$ cat config.mk
export PLATFORM = asap7
export DESIGN_NAME = led_page_scheduler
export DESIGN_NICKNAME = d
export VERILOG_FILES = /design/src/rtl/led_page_scheduler_pkg.sv /design/src/rtl/led_page_scheduler_ring_search.sv /design/src/rtl/led_page_scheduler.sv
export SDC_FILE = /design/constraint.sdc
export NUM_CORES = 1
export LEC_CHECK = 0
export ABC_AREA = 1
export CAP_MARGIN = 20
export CORE_AREA = 1.2 1.2 13.1 13.3
export CORNER = TC
export CTS_BUF_LIST = BUFx2_ASAP7_75t_R BUFx4_ASAP7_75t_R BUFx8_ASAP7_75t_R
export DETAILED_ROUTE_END_ITERATION = 12
export DIE_AREA = 0 0 14.3 14.5
export DONT_BUFFER_PORTS = 1
export PLACE_DENSITY_LB_ADDON = 0.05
export SYNTH_ARGS = -nofsm -noshare
export SYNTH_HDL_FRONTEND = slang
export SYNTH_SLANG_ARGS = --single-unit
$ cat constraint.sdc
# times in ps, capacitances in fF
create_clock -name i_clk -period 515 [get_ports i_clk]
set_input_delay 51.5 -clock i_clk [delete_from_list [all_inputs] [get_ports i_clk]]
set_output_delay 51.5 -clock i_clk [all_outputs]
set_load 10 [all_outputs]
$ cat src/rtl/led_page_scheduler_pkg.sv
// Shared constants, page index type and scheduler state encoding for the LED page scheduler.
// Latency: none (declarations only).
// Backpressure: not applicable.
package led_pkg;

    // Default geometry: 16 pages of 8 LEDs, 4-bit page indicator.
    localparam int PAGES        = 16;
    localparam int IDX_W        = 4;

    // Default auto-cycle dwell: 1 s at 50 MHz.
    localparam int DWELL_CYCLES = 50_000_000;
    localparam int DWELL_W      = 26;

    typedef logic [IDX_W-1:0] page_idx_t;

    // Search direction encoding for page_ring_search.
    localparam logic DIR_UP   = 1'b0;
    localparam logic DIR_DOWN = 1'b1;

    // Scheduler states with fixed encodings so debug taps stay stable.
    typedef enum logic [1:0] {
        EMPTY  = 2'd0,
        MANUAL = 2'd1,
        AUTO   = 2'd2,
        PAUSED = 2'd3
    } sched_state_t;

endpackage

$ cat src/rtl/led_page_scheduler_ring_search.sv
// Finds the first enabled page after (up) or before (down) the current one, wrapping modulo PAGES.
// Latency: purely combinational.
// Backpressure: not applicable.
module page_ring_search
    import led_pkg::*;
#(
    parameter int N_PAGES = led_pkg::PAGES,
    parameter int N_IDX_W = led_pkg::IDX_W
) (
    input  logic [N_PAGES-1:0] i_mask,
    input  logic [N_IDX_W-1:0] i_cur,
    input  logic               i_dir,
    output logic               o_found,
    output logic [N_IDX_W-1:0] o_idx
);

    // Candidate k is the page at distance k+1 from the current one. The last
    // candidate (distance N_PAGES) wraps back onto i_cur itself, so a lone
    // enabled page finds itself.
    logic [N_IDX_W-1:0] w_cand [N_PAGES];
    logic [N_PAGES-1:0] w_rot;

    // Rotate the mask so that bit k is the enable of candidate k.
    always_comb begin
        for (int k = 0; k < N_PAGES; k++) begin
            if (i_dir == DIR_DOWN) begin
                w_cand[k] = i_cur - N_IDX_W'(k + 1);
            end else begin
                w_cand[k] = i_cur + N_IDX_W'(k + 1);
            end
            w_rot[k] = i_mask[w_cand[k]];
        end
    end

    // Priority-encode the rotated mask: the nearest enabled candidate wins.
    always_comb begin
        o_found = 1'b0;
        o_idx   = i_cur;
        for (int k = N_PAGES - 1; k >= 0; k--) begin
            if (w_rot[k]) begin
                o_found = 1'b1;
                o_idx   = w_cand[k];
            end
        end
    end

endmodule

$ cat src/rtl/led_page_scheduler.sv
// Selects the displayed status page from button steps and a timed auto-cycle, skipping masked pages.
// Latency: a step or dwell expiry in cycle N updates o_page_idx / o_page_chg in cycle N+1.
// Backpressure: none; step pulses are consumed in the cycle they arrive, simultaneous up+down is dropped.
module led_page_scheduler
    import led_pkg::*;
#(
    parameter int PAGES        = led_pkg::PAGES,
    parameter int IDX_W        = led_pkg::IDX_W,
    parameter int DWELL_CYCLES = led_pkg::DWELL_CYCLES,
    parameter int DWELL_W      = led_pkg::DWELL_W
) (
    input  logic               i_clk,
    input  logic               i_rst,
    input  logic [PAGES-1:0]   i_page_en,
    input  logic               i_auto_en,
    input  logic               i_hold,
    input  logic               i_step_up,
    input  logic               i_step_down,
    output logic [IDX_W-1:0]   o_page_idx,
    output logic               o_page_valid,
    output logic               o_page_chg,
    output logic [DWELL_W-1:0] o_dwell_left
);

    localparam logic [DWELL_W-1:0] DWELL_LOAD = DWELL_W'(DWELL_CYCLES - 1);

    sched_state_t       r_state;
    sched_state_t       w_state_nxt;
    logic [IDX_W-1:0]   r_idx;
    logic [IDX_W-1:0]   w_idx_nxt;
    logic [DWELL_W-1:0] r_dwell;
    logic [DWELL_W-1:0] w_dwell_nxt;
    logic               r_chg;

    logic               w_any;
    logic               w_cur_off;
    logic               w_step_up;
    logic               w_step_dn;
    logic               w_expire;
    logic               w_auto_cur;
    logic               w_auto_nxt;
    logic               w_moved;

    logic               w_nxt_found;
    logic [IDX_W-1:0]   w_nxt_idx;
    logic               w_prv_found;
    logic [IDX_W-1:0]   w_prv_idx;

    page_ring_search #(
        .N_PAGES (PAGES),
        .N_IDX_W (IDX_W)
    ) u_search_next (
        .i_mask  (i_page_en),
        .i_cur   (r_idx),
        .i_dir   (DIR_UP),
        .o_found (w_nxt_found),
        .o_idx   (w_nxt_idx)
    );

    page_ring_search #(
        .N_PAGES (PAGES),
        .N_IDX_W (IDX_W)
    ) u_search_prev (
        .i_mask  (i_page_en),
        .i_cur   (r_idx),
        .i_dir   (DIR_DOWN),
        .o_found (w_prv_found),
        .o_idx   (w_prv_idx)
    );

    assign w_any      = |i_page_en;
    assign w_cur_off  = ~i_page_en[r_idx];
    // Opposing steps in the same cycle cancel out.
    assign w_step_up  = i_step_up & ~i_step_down;
    assign w_step_dn  = i_step_down & ~i_step_up;
    assign w_expire   = (r_state == AUTO) && (r_dwell == '0);
    assign w_auto_cur = (r_state == AUTO) || (r_state == PAUSED);
    assign w_auto_nxt = (w_state_nxt == AUTO) || (w_state_nxt == PAUSED);

    // Next state follows the current mask and mode levels directly.
    always_comb begin
        w_state_nxt = EMPTY;
        if (!w_any) begin
            w_state_nxt = EMPTY;
        end else if (!i_auto_en) begin
            w_state_nxt = MANUAL;
        end else if (i_hold) begin
            w_state_nxt = PAUSED;
        end else begin
            w_state_nxt = AUTO;
        end
    end

    // Page and dwell update, priority: empty mask, leave-empty, disabled-page fix-up, step, expiry.
    always_comb begin
        w_idx_nxt   = r_idx;
        w_dwell_nxt = r_dwell;
        w_moved     = 1'b0;
        if (!w_any) begin
            w_idx_nxt   = '0;
            w_dwell_nxt = '0;
        end else if (r_state == EMPTY) begin
            // r_idx is 0 here, so next(0) is the lowest enabled page when page 0 is off.
            if (!i_page_en[0] && w_nxt_found) begin
                w_idx_nxt = w_nxt_idx;
            end
            w_dwell_nxt = w_auto_nxt ? DWELL_LOAD : '0;
        end else begin
            if (w_cur_off && w_nxt_found) begin
                w_idx_nxt = w_nxt_idx;
                w_moved   = 1'b1;
            end else if (w_step_up && w_nxt_found) begin
                w_idx_nxt = w_nxt_idx;
                w_moved   = 1'b1;
            end else if (w_step_dn && w_prv_found) begin
                w_idx_nxt = w_prv_idx;
                w_moved   = 1'b1;
            end else if (w_expire && w_nxt_found) begin
                w_idx_nxt = w_nxt_idx;
                w_moved   = 1'b1;
            end

            // Dwell is parked at 0 in manual mode, restarts on entry or any page move,
            // counts only while staying in AUTO, and is frozen otherwise (paused or resuming).
            if (!w_auto_nxt) begin
                w_dwell_nxt = '0;
            end else if (!w_auto_cur || w_moved) begin
                w_dwell_nxt = DWELL_LOAD;
            end else if ((r_state == AUTO) && (w_state_nxt == AUTO)) begin
                w_dwell_nxt = r_dwell - DWELL_W'(1);
            end
        end
    end

    // State registers; the change strobe fires only when the index really moves.
    always_ff @(posedge i_clk) begin
        if (i_rst) begin
            r_state <= EMPTY;
            r_idx   <= '0;
            r_dwell <= '0;
            r_chg   <= 1'b0;
        end else begin
            r_state <= w_state_nxt;
            r_idx   <= w_idx_nxt;
            r_dwell <= w_dwell_nxt;
            r_chg   <= (w_idx_nxt != r_idx);
        end
    end

    assign o_page_idx   = r_idx;
    assign o_page_valid = w_any;
    assign o_page_chg   = r_chg;
    assign o_dwell_left = r_dwell;

endmodule

==> results of run 1 <==
## state kept, by name, indices dropped and copies added (netlist names)
name and flops:
o_page_chg 1, o_page_idx 4, r_state 2, o_dwell_left 26
## metrics by stage
stage                     utilization  instance area, um2  instances
after floorplan                     -               76.94        732
after global placement         0.6623               93.05        982
after detailed placement       0.6623               93.05        982
after CTS                      0.6879               96.65       1016
after global routing           0.6981               98.08       1028
final                          0.6981               98.08       1028
## metal layers
metal  part of all wire  up-vias  track usage
M4                 0.10       49      0.02687
M3                 0.52      359       0.2461
M2                 0.36     3683       0.2378
M1                    -     2801            -
M6                    0        0            0
M5                0.027        0      0.01970
M7                    0        -            0
## placed cells by master, fill, tap and decap left out, drive strengths merged
cell / synthesis / final
BUF: 20 / 222
INV: 127 / 130
AOI21: 83 / 83
NAND2: 83 / 83
NOR2: 78 / 78
OAI21: 73 / 73
AND2: 64 / 67
AO21: 61 / 61
DFFHQN: 33 / 33
XOR2: 22 / 22
AND3: 20 / 20
OA211: 17 / 17
OA21: 17 / 17
OR3: 11 / 11
OR4: 4 / 4
XNOR2: 4 / 4
AND4: 3 / 3
AND5: 3 / 3
NAND3: 2 / 2
AOI221: 2 / 2
AO221: 1 / 1
AOI211: 1 / 1
OR2: 1 / 1
AOI22: 1 / 1
AO32: 1 / 1
## critical path, delay by kind of cell (launching register included)
family / cells / cell delay, ps
buffers and inverters: 4 / 95
and+or+nand+nor: 4 / 45
xor gates and xnor gates: 2 / 59
DFF: 1 / 70
AOI/OAI and AO/OA: 14 / 291
## layout make-up
class	count	area (um2)
Clock buffer	5	0.5103
Clock inverter	3	0.2624
Fill cell	831	42.41
Inverter	127	5.934
Multi-Input combinational cell	555	59.03
Sequential cell	33	9.623
Tap cell	88	2.566
Timing Repair Buffer	217	20.15
## synth_stat cells, types with 4 or more instances
cell type / number
OA21x2: 17
XOR2x2: 21
INVx1: 115
AND3x1: 16
OA211x2: 17
BUFx12f: 6
BUFx2: 5
AND2x4: 5
AOI21x1: 83
NAND2x2: 7
OR3x1: 11
AND2x2: 59
AO21x1: 57
INVx2: 10
OAI21x1: 73
BUFx6f: 5
OR4x1: 4
AO21x2: 4
DFFHQNx1: 33
NAND2x1: 76
NOR2x2: 10
NOR2x1: 68
## kinds of logic after synthesis
kind of cell    Yosys count  share of synthesized area
flops                    33                     0.1258
buf+inv                 147                     0.1163
xor+xnor                 26                    0.05489
simple gates            269                     0.3331
compound gates          257                     0.3699
## worst max path at each step
stage	endpoint	slack [ps]
2_1_floorplan	o_dwell_left[4]	-48
3_3_place_gp	o_page_chg	-61
3_5_place_dp	o_page_chg	-66
4_1_cts	o_page_chg	-52
5_1_grt	o_page_chg	-78
6_report	o_page_chg	-61
## what timing repair did
action | 4_1_cts | 5_1_grt
setup endpoints to repair | 21 | 23
hold buffers | 1 | 1
pin swaps | 23 | 26
setup buffers | 23 | 9
endpoints found under the hold margin | 4 | 4
cloned | 2 | 2
gates resized for setup | 11 | 6
==> results.md, run 1 <==
- Synth-to-layout area growth: 28.21%
- First DRT Iteration DRCs: 85
- Clock Latency Late Sink: 59 ps
- DIE AREA: 207.4 um2
- Final setup fails: 5
- Worst Path Required: 562 ps
- WL per Instance: 1.859 um
- Slew Viols, Final: 0
- I/O Buffers: 0
- Die Y: 14.50 um
- First-pass GRT wire length: 3018 um
- TNS Setup: -208.6 ps
- DRC viols: 0
- Diode count: 0
- Worst r2r dst: o_page_chg
- CTS tree: built
- Hold Fails Final Rpt: 3
- Critical Path Source: o_page_idx[1]
- Root Buffer: BUFx4
- Arrival @ worst endpoint: 623 ps
- MaxCap Viol Count: 0
- Tmin final: 576.4 ps
- Dpl hpwl: 1613 um
- Largest area contributor in the netlist: AOI21x1
- Yosys reg bits: 33
- Mapped Cells: 732
- Post-synthesis async set-or-reset flop share: 0
- Area contributors post-synth: AOI21x1 (13%), DFFHQNx1 (13%), OAI21x1 (11%)
- Post-Route WL: 1911 um
- Syn. warnings: 1
- Critical Path Sink Type: flop
- Hold endpoint: o_page_chg
- Sequential share of the synthesized area: 0.1258
- Global route overflow: 0
- Hold_sp: i_rst
- Setup WS post-layout: -61.36 ps
- Reg2reg setup slack: -61 ps
- RSZ-0062 raised after global routing: yes
- Clock buffer depth: 2
- Syn nets: 754
- Drt first pass iters: 4
- # rows: 44
- Period utilisation layout: 1.119
- WL M2: 680 um
- Pre-CTS setup slack: -66.11 ps
- Failing checks: hold timing, setup timing
- Die span in x: 14.30 um
- Total clock sinks: 33
- Worst Skew: 4.148 ps
- Hold slack: -17.39 ps
- Max incr delay on CP: 70 ps
- Inserted Clock Buffers: 5
- Critical path startpoint category: flop
- Worst slew pin tran: 125.6 ps
- Routed Antenna Nets: 0
- Run status: finished with violations
- Yosys cell types: 41
- Worst-path fanout max: 5
- Syn Std Cell Area: 76.50 um2
- Top_reg_cell synth: DFFHQNx1
- GPL Wtd Cong: 0.5955
- Clock transition at path regs: 26 ps
- HP Class: in2reg
- Vias in the first global route: 6,483
- Initial Utilization: 0.5445
- M3 wire len: 987 um
- Final #Nets: 961
- Vias: 6,892
- Synthesized area per cell: 0.1045 um2
- Yosys top cell area share: 0.1265
- Reg2Reg Launch Point: o_page_idx[1]
- DR vias/cell: 6.704
- WL M4: 192 um
- Critical path cell sequence: BUFx3 -> XNOR2x1 -> BUFx6f -> OAI21x1 -> AOI21x1 -> OAI21x1 -> BUFx3 -> NAND2x1 -> AO21x1 -> AO32x1 -> AO21x1 -> AO21x1 -> AO21x1 -> AO21x1 -> AOI21x1 -> INVx1 -> AOI21x1 -> OA21x2 -> NAND2x2 -> NAND2x2 -> XOR2x2 -> NAND2x1 -> AOI21x1 -> AOI21x1
- Top Ports: 54
- Core box area: 140.5 um2
- Largest net degree at the start of global routing: 18
- Worst R2R Path Depth: 24
- Worst path slowest cell: DFFHQNx1
- H-tree Lvls: 2
- GRT Total Usage: 0.1110
- Slew margin rel.: 0.6075
- Share of cells above drive strength 1: 0.4255
- Highest Clock Rate: 1735 MHz
- Hold Path Depth: 1
- Crit Path Class: reg2reg
Power of run 1 is left out: the tool's default activity adds up to more than one toggle a clock period on the data nets, which glitch-free logic cannot reach.
==> inputs of run 2 (changes only) <==
--- a/config.mk
+++ b/config.mk
@@ -14,6 +14,8 @@
 export DIE_AREA = 0 0 14.3 14.5
 export DONT_BUFFER_PORTS = 1
 export PLACE_DENSITY_LB_ADDON = 0.05
+export REMOVE_ABC_BUFFERS = 1
+export SLEW_MARGIN = 10
 export SYNTH_ARGS = -nofsm -noshare
 export SYNTH_HDL_FRONTEND = slang
 export SYNTH_SLANG_ARGS = --single-unit
==> run 2 against run 1 <==
Cell area down 2.1%; routed wire length down 5.8%; worst setup slack better by 11 ps; the flow still finishes with violations (hold timing, setup timing); register-to-register slack better by 11 ps; highest routed layer unchanged; critical path depth is 1 higher; die area unchanged; via count down 2.7%; maximum frequency up 1.9%; worst hold slack improved by 4.9 ps.
==> results.md, run 2 (synthesis results as in run 1) <==
- Placed inst area: 92.26 um2
- WL M4: 151 um
- WL M2: 715 um
- DIE AREA: 207.4 um2
- # fillers: 854
- Die span in x: 14.30 um
- Number of flip-flops in the largest register: 26
- Arrival @ worst endpoint: 611 ps
- Post-route core utilization: 0.6836
- DR vias/cell: 6.680
- Run status: finished with violations
- Crit Path Class: reg2reg
- Final instance area: 96.04 um2
- Drt first pass iters: 4
- Clock buffer depth: 2
- DRC viols: 0
- WL per Instance: 1.793 um
- Most frequent cells in the layout: BUFx3 (167), INVx1 (110), AOI21x1 (83)
- Worst Skew: 3.525 ps
- Tmin final: 565.7 ps
- Vias: 6,707
- Hold Fails Final Rpt: 3
- CTS tree: built
- Routed Antenna Nets: 0
- I/O Buffers: 0
- Worst Path Required: 560 ps
- Worst-path fanout max: 10
- # rows: 44
- First-pass GRT wire length: 2921 um
- Initial Utilization: 0.5445
- Synth-to-layout area growth: 25.54%
- Clock transition at path regs: 20 ps
- Largest net degree at the start of global routing: 18
- Worst slew pin tran: 125.1 ps
- GRT Total Usage: 0.1060
- Final #Nets: 937
- Top Ports: 54
- Placed cells: 973
- Critical Path Sink Type: flop
- Failing checks: hold timing, setup timing
- Final setup fails: 6
- Diode count: 0
- M3 wire len: 887 um
- Inserted Clock Buffers: 5
- Global route overflow: 0
- Hold slack: -12.51 ps
- First DRT Iteration DRCs: 89
- Critical path startpoint category: flop
- Clock Latency Late Sink: 56 ps
- Setup WS post-layout: -50.66 ps
- Share of cells above drive strength 1: 0.4105
- Highest Clock Rate: 1768 MHz
- Post-Route WL: 1800 um
- Slew margin rel.: 0.6090
- Dpl hpwl: 1550 um
- Period utilisation layout: 1.098
- H-tree Lvls: 2
- Die Y: 14.50 um
- RSZ-0062 raised after global routing: yes
- MaxCap Viol Count: 0
- Non-filler cells in the finished layout: 1,004
- Root Buffer: BUFx4
- HP Class: in2reg
- Most common cell after layout, fill and taps aside: BUFx3
- Total clock sinks: 33
- Slew Viols, Final: 0
- GPL Wtd Cong: 0.5904
- Vias in the first global route: 6,235
- Core box area: 140.5 um2
## run 2: repair_timing
action	CTS	global route
hold endpoints to repair	3	3
resized for setup	12	9
endpoints found under the setup margin	18	24
pin swaps	25	19
setup buffers	11	9
cloned	2	1
## run 2: worst paths after layout
| kind | startpoint | end | slack (ps) | cells after the start |
|---|---|---|---|---|
| setup / recovery | o_page_idx[0] | o_page_chg | -51 | 25 |
| hold / removal | i_rst | o_page_chg | -13 | 1 |
| setup reg to reg | o_page_idx[0] | o_page_chg | -51 | 25 |
| hold reg to reg | o_dwell_left[24] | o_dwell_left[24] | 74 | 2 |
## run 2: cell type report
cell class                      count  area, um2  share of cell area
Multi-Input combinational cell    554      58.57              0.6098
Timing Repair Buffer              194      18.56              0.1933
Sequential cell                    33      9.623              0.1002
Inverter                          127      5.890             0.06133
Tap cell                           88      2.566             0.02672
Clock buffer                        7     0.7582            0.007894
Clock inverter                      1    0.07290           0.0007591
## run 2: layer usage
layer | part of all wire | track usage
M4 | 0.084 | 0.02180
M2 | 0.40 | 0.2467
M6 | 0 | 0
M5 | 0.024 | 0.01373
M7 | 0 | 0
M3 | 0.49 | 0.2247
## run 2: critical path, cell delays in order (launching register included)
cell and delay, ps:
DFFHQNx1 59, BUFx6f 28, BUFx6f 25, AND2x2 28
OAI21x1 21, NAND2x1 14, NAND2x1 15, AO21x2 26
INVx2 10, NOR2x2 14, INVx2 12, AO21x1 23
AO21x1 21, AO21x1 21, AO21x1 21, AO21x1 21
AO21x1 22, AO21x1 22, AND2x2 20, XOR2x2 32
OAI21x1 9, AND3x2 20, XOR2x1 26, NAND2x1 14
AOI21x1 12, AOI21x1 13
## run 2: through the flow
step	setup TNS [ps]	setup slack, ps
floorplan	-2991	-213.0
global placement	-164.5	-50.92
detailed placement	-239.8	-58.65
CTS	-141.4	-48.43
global route	-281.4	-70.31
finish	-164.3	-50.66
Power of run 2 is left out for the same reason.
==> inputs of run 3 (changes only) <==
--- a/config.mk
+++ b/config.mk
@@ -10,6 +10,7 @@
 export CORE_AREA = 1.2 1.2 13.1 13.3
 export CORNER = TC
 export CTS_BUF_LIST = BUFx2_ASAP7_75t_R BUFx4_ASAP7_75t_R BUFx8_ASAP7_75t_R
+export CTS_CLUSTER_DIAMETER = 30
 export DETAILED_ROUTE_END_ITERATION = 12
 export DIE_AREA = 0 0 14.3 14.5
 export DONT_BUFFER_PORTS = 1
==> constraint.sdc (replaced) <==
# times in ps, capacitances in fF
create_clock -name i_clk -period 660 [get_ports i_clk]
set_input_delay 66 -clock i_clk [delete_from_list [all_inputs] [get_ports i_clk]]
set_output_delay 66 -clock i_clk [all_outputs]
set_load 10 [all_outputs]
==> run 3 against run 2 <==
Maximum frequency shrank 11%; clock skew is essentially flat; critical path depth decreased by 3; sequential cell count unchanged; highest routed layer unchanged; the run now ends clean; worst hold slack better by 15 ps; worst setup slack better by 75 ps; first-iteration DRC count increased by 4.5%; clock-buffer cell count is 1 lower; critical path type unchanged; register-to-register slack improved by 75 ps; via count shrank 12%; largest cell class unchanged.
==> results.md, run 3 (synthesis results as in run 1) <==
- Worst slew pin tran: 128.2 ps
- First DRT Iteration DRCs: 93
- Most common cell after layout, fill and taps aside: INVx1
- Core box area: 140.5 um2
- I/O Buffers: 0
- Worst Path Required: 703 ps
- Root Buffer: BUFx4
- Initial Utilization: 0.5445
- Worst-path fanout max: 18
- # hold bufs at CTS: 0
- Run status: completed
- Worst path bufs/invs: 2
- MaxCap Viol Count: 0
- CTS tree: built
- Vias in the first global route: 5,399
- Critical Path Sink Type: flop
- Diode count: 0
- Setup WS post-layout: 24.00 ps
- Resized cells post-CTS: 0
- Share of cells above drive strength 1: 0.2547
- GPL Wtd Cong: 0.5901
- Final setup fails: 0
- Top Ports: 54
- Drt first pass iters: 3
- RSZ-0062 raised after global routing: no
- Inserted Clock Buffers: 5
- Family with the most delay on the worst path: compound AO/OA/AOI/OAI gates
- Clock transition at path regs: 21 ps
- Final #Nets: 759
- WL per Instance: 2.044 um
- Placed inst area: 77.71 um2
- Tmin final: 636.0 ps
- DR vias/cell: 7.171
- # fillers: 824
- Post-route core utilization: 0.5582
- Clock buffer depth: 2
- H-tree Lvls: 2
- DRC viols: 0
- Critical path startpoint category: flop
- Global route overflow: 0
- Routed Antenna Nets: 0
- Most frequent cells in the layout: INVx1 (115), AOI21x1 (83), NAND2x1 (76)
- Number of flip-flops in the largest register: 26
- Most Frequent Cell on Critical Path: AO21x1
- Critical path cell sequence: BUFx6f -> AOI21x1 -> INVx1 -> NAND2x2 -> AOI21x1 -> OAI21x1 -> NAND2x1 -> AO21x1 -> AO21x1 -> AO21x1 -> AO21x1 -> AO21x1 -> AO21x1 -> AO21x1 -> XOR2x2 -> NOR2x1 -> OR3x1 -> AND3x2 -> XOR2x1 -> NAND2x1 -> AOI21x1 -> AOI21x1
- # rows: 44
- Total clock sinks: 33
- GRT Total Usage: 0.09943
- TNS Setup: 0 ps
- Area of the multi-input gates: 57.98 um2
- Largest net degree at the start of global routing: 20
- Die Y: 14.50 um
- Final instance area: 78.43 um2
- Slew Viols, Final: 0
- Die span in x: 14.30 um
- First-pass GRT wire length: 2699 um
- Pre-CTS setup slack: 19.68 ps
- Post-Route WL: 1688 um
- Worst Skew: 3.517 ps
- Crit Path Class: reg2reg
- Reg area: 9.637 um2
- Arrival @ worst endpoint: 679 ps
- Synth-to-layout area growth: 2.516%
- Worst path slowest cell: DFFHQNx2
- DIE AREA: 207.4 um2
- Dpl hpwl: 1442 um
- Clock Latency Late Sink: 55 ps
- Slew margin rel.: 0.5994
- Max incr delay on CP: 87 ps
- Hold Fails Final Rpt: 0
- Period utilisation layout: 0.9636
- Vias: 5,923
- Setup Fix Bufs, Post-CTS: 0
- Highest Clock Rate: 1572 MHz
- HP Class: in2reg
-- run 3: changes by cell type in the layout (fill, tap and decap cells not counted), moves of 2 or more --
cell	change
INVx1	+5
NAND2x1	+3
NAND2x2	-3
BUFx6f	-21
BUFx3	-152
INVx2	-2
-- run 3: final cells by class --
class	count	share of cell area
multi-input cells	552	0.7394
well taps	88	0.03272
clock buffers	6	0.007436
repair buffers	18	0.02231
flip-flops and latches	33	0.1229
clock inverters	2	0.001487
inverters	127	0.07381
-- run 3: through the flow --
stage,hold slack (ps),cells
2_1_floorplan,60.71,712
3_3_place_gp,62.38,818
3_5_place_dp,62.66,818
4_1_cts,1.180,826
5_1_grt,0.2504,826
6_report,2.351,826
-- run 3: worst register-to-register path: cells and delay by family (launching register included) --
family	cells	stage delay (ps)
flip-flops	1	87
AO/OA/AOI/OAI	12	272
XOR/XNOR	2	65
buffers and inverters	2	62
AND/OR/NAND/NOR	6	139
-- run 3: worst paths after layout --
check	start	to	slack [ps]	cells after the start
setup / recovery	o_page_idx[0]	o_page_chg	24	22
hold / removal	i_rst	o_page_chg	2	1
setup reg to reg	o_page_idx[0]	o_page_chg	24	22
hold reg to reg	o_dwell_left[24]	o_dwell_left[24]	73	2
-- run 3: metal layers --
metal	wire length, um	share of wire	GRT usage
M7	0	0	0
M5	53	0.031	0.01930
M4	127	0.075	0.02236
M3	798	0.47	0.2019
M2	708	0.42	0.2346
M6	0	0	0
Power of run 3 is left out for the same reason.
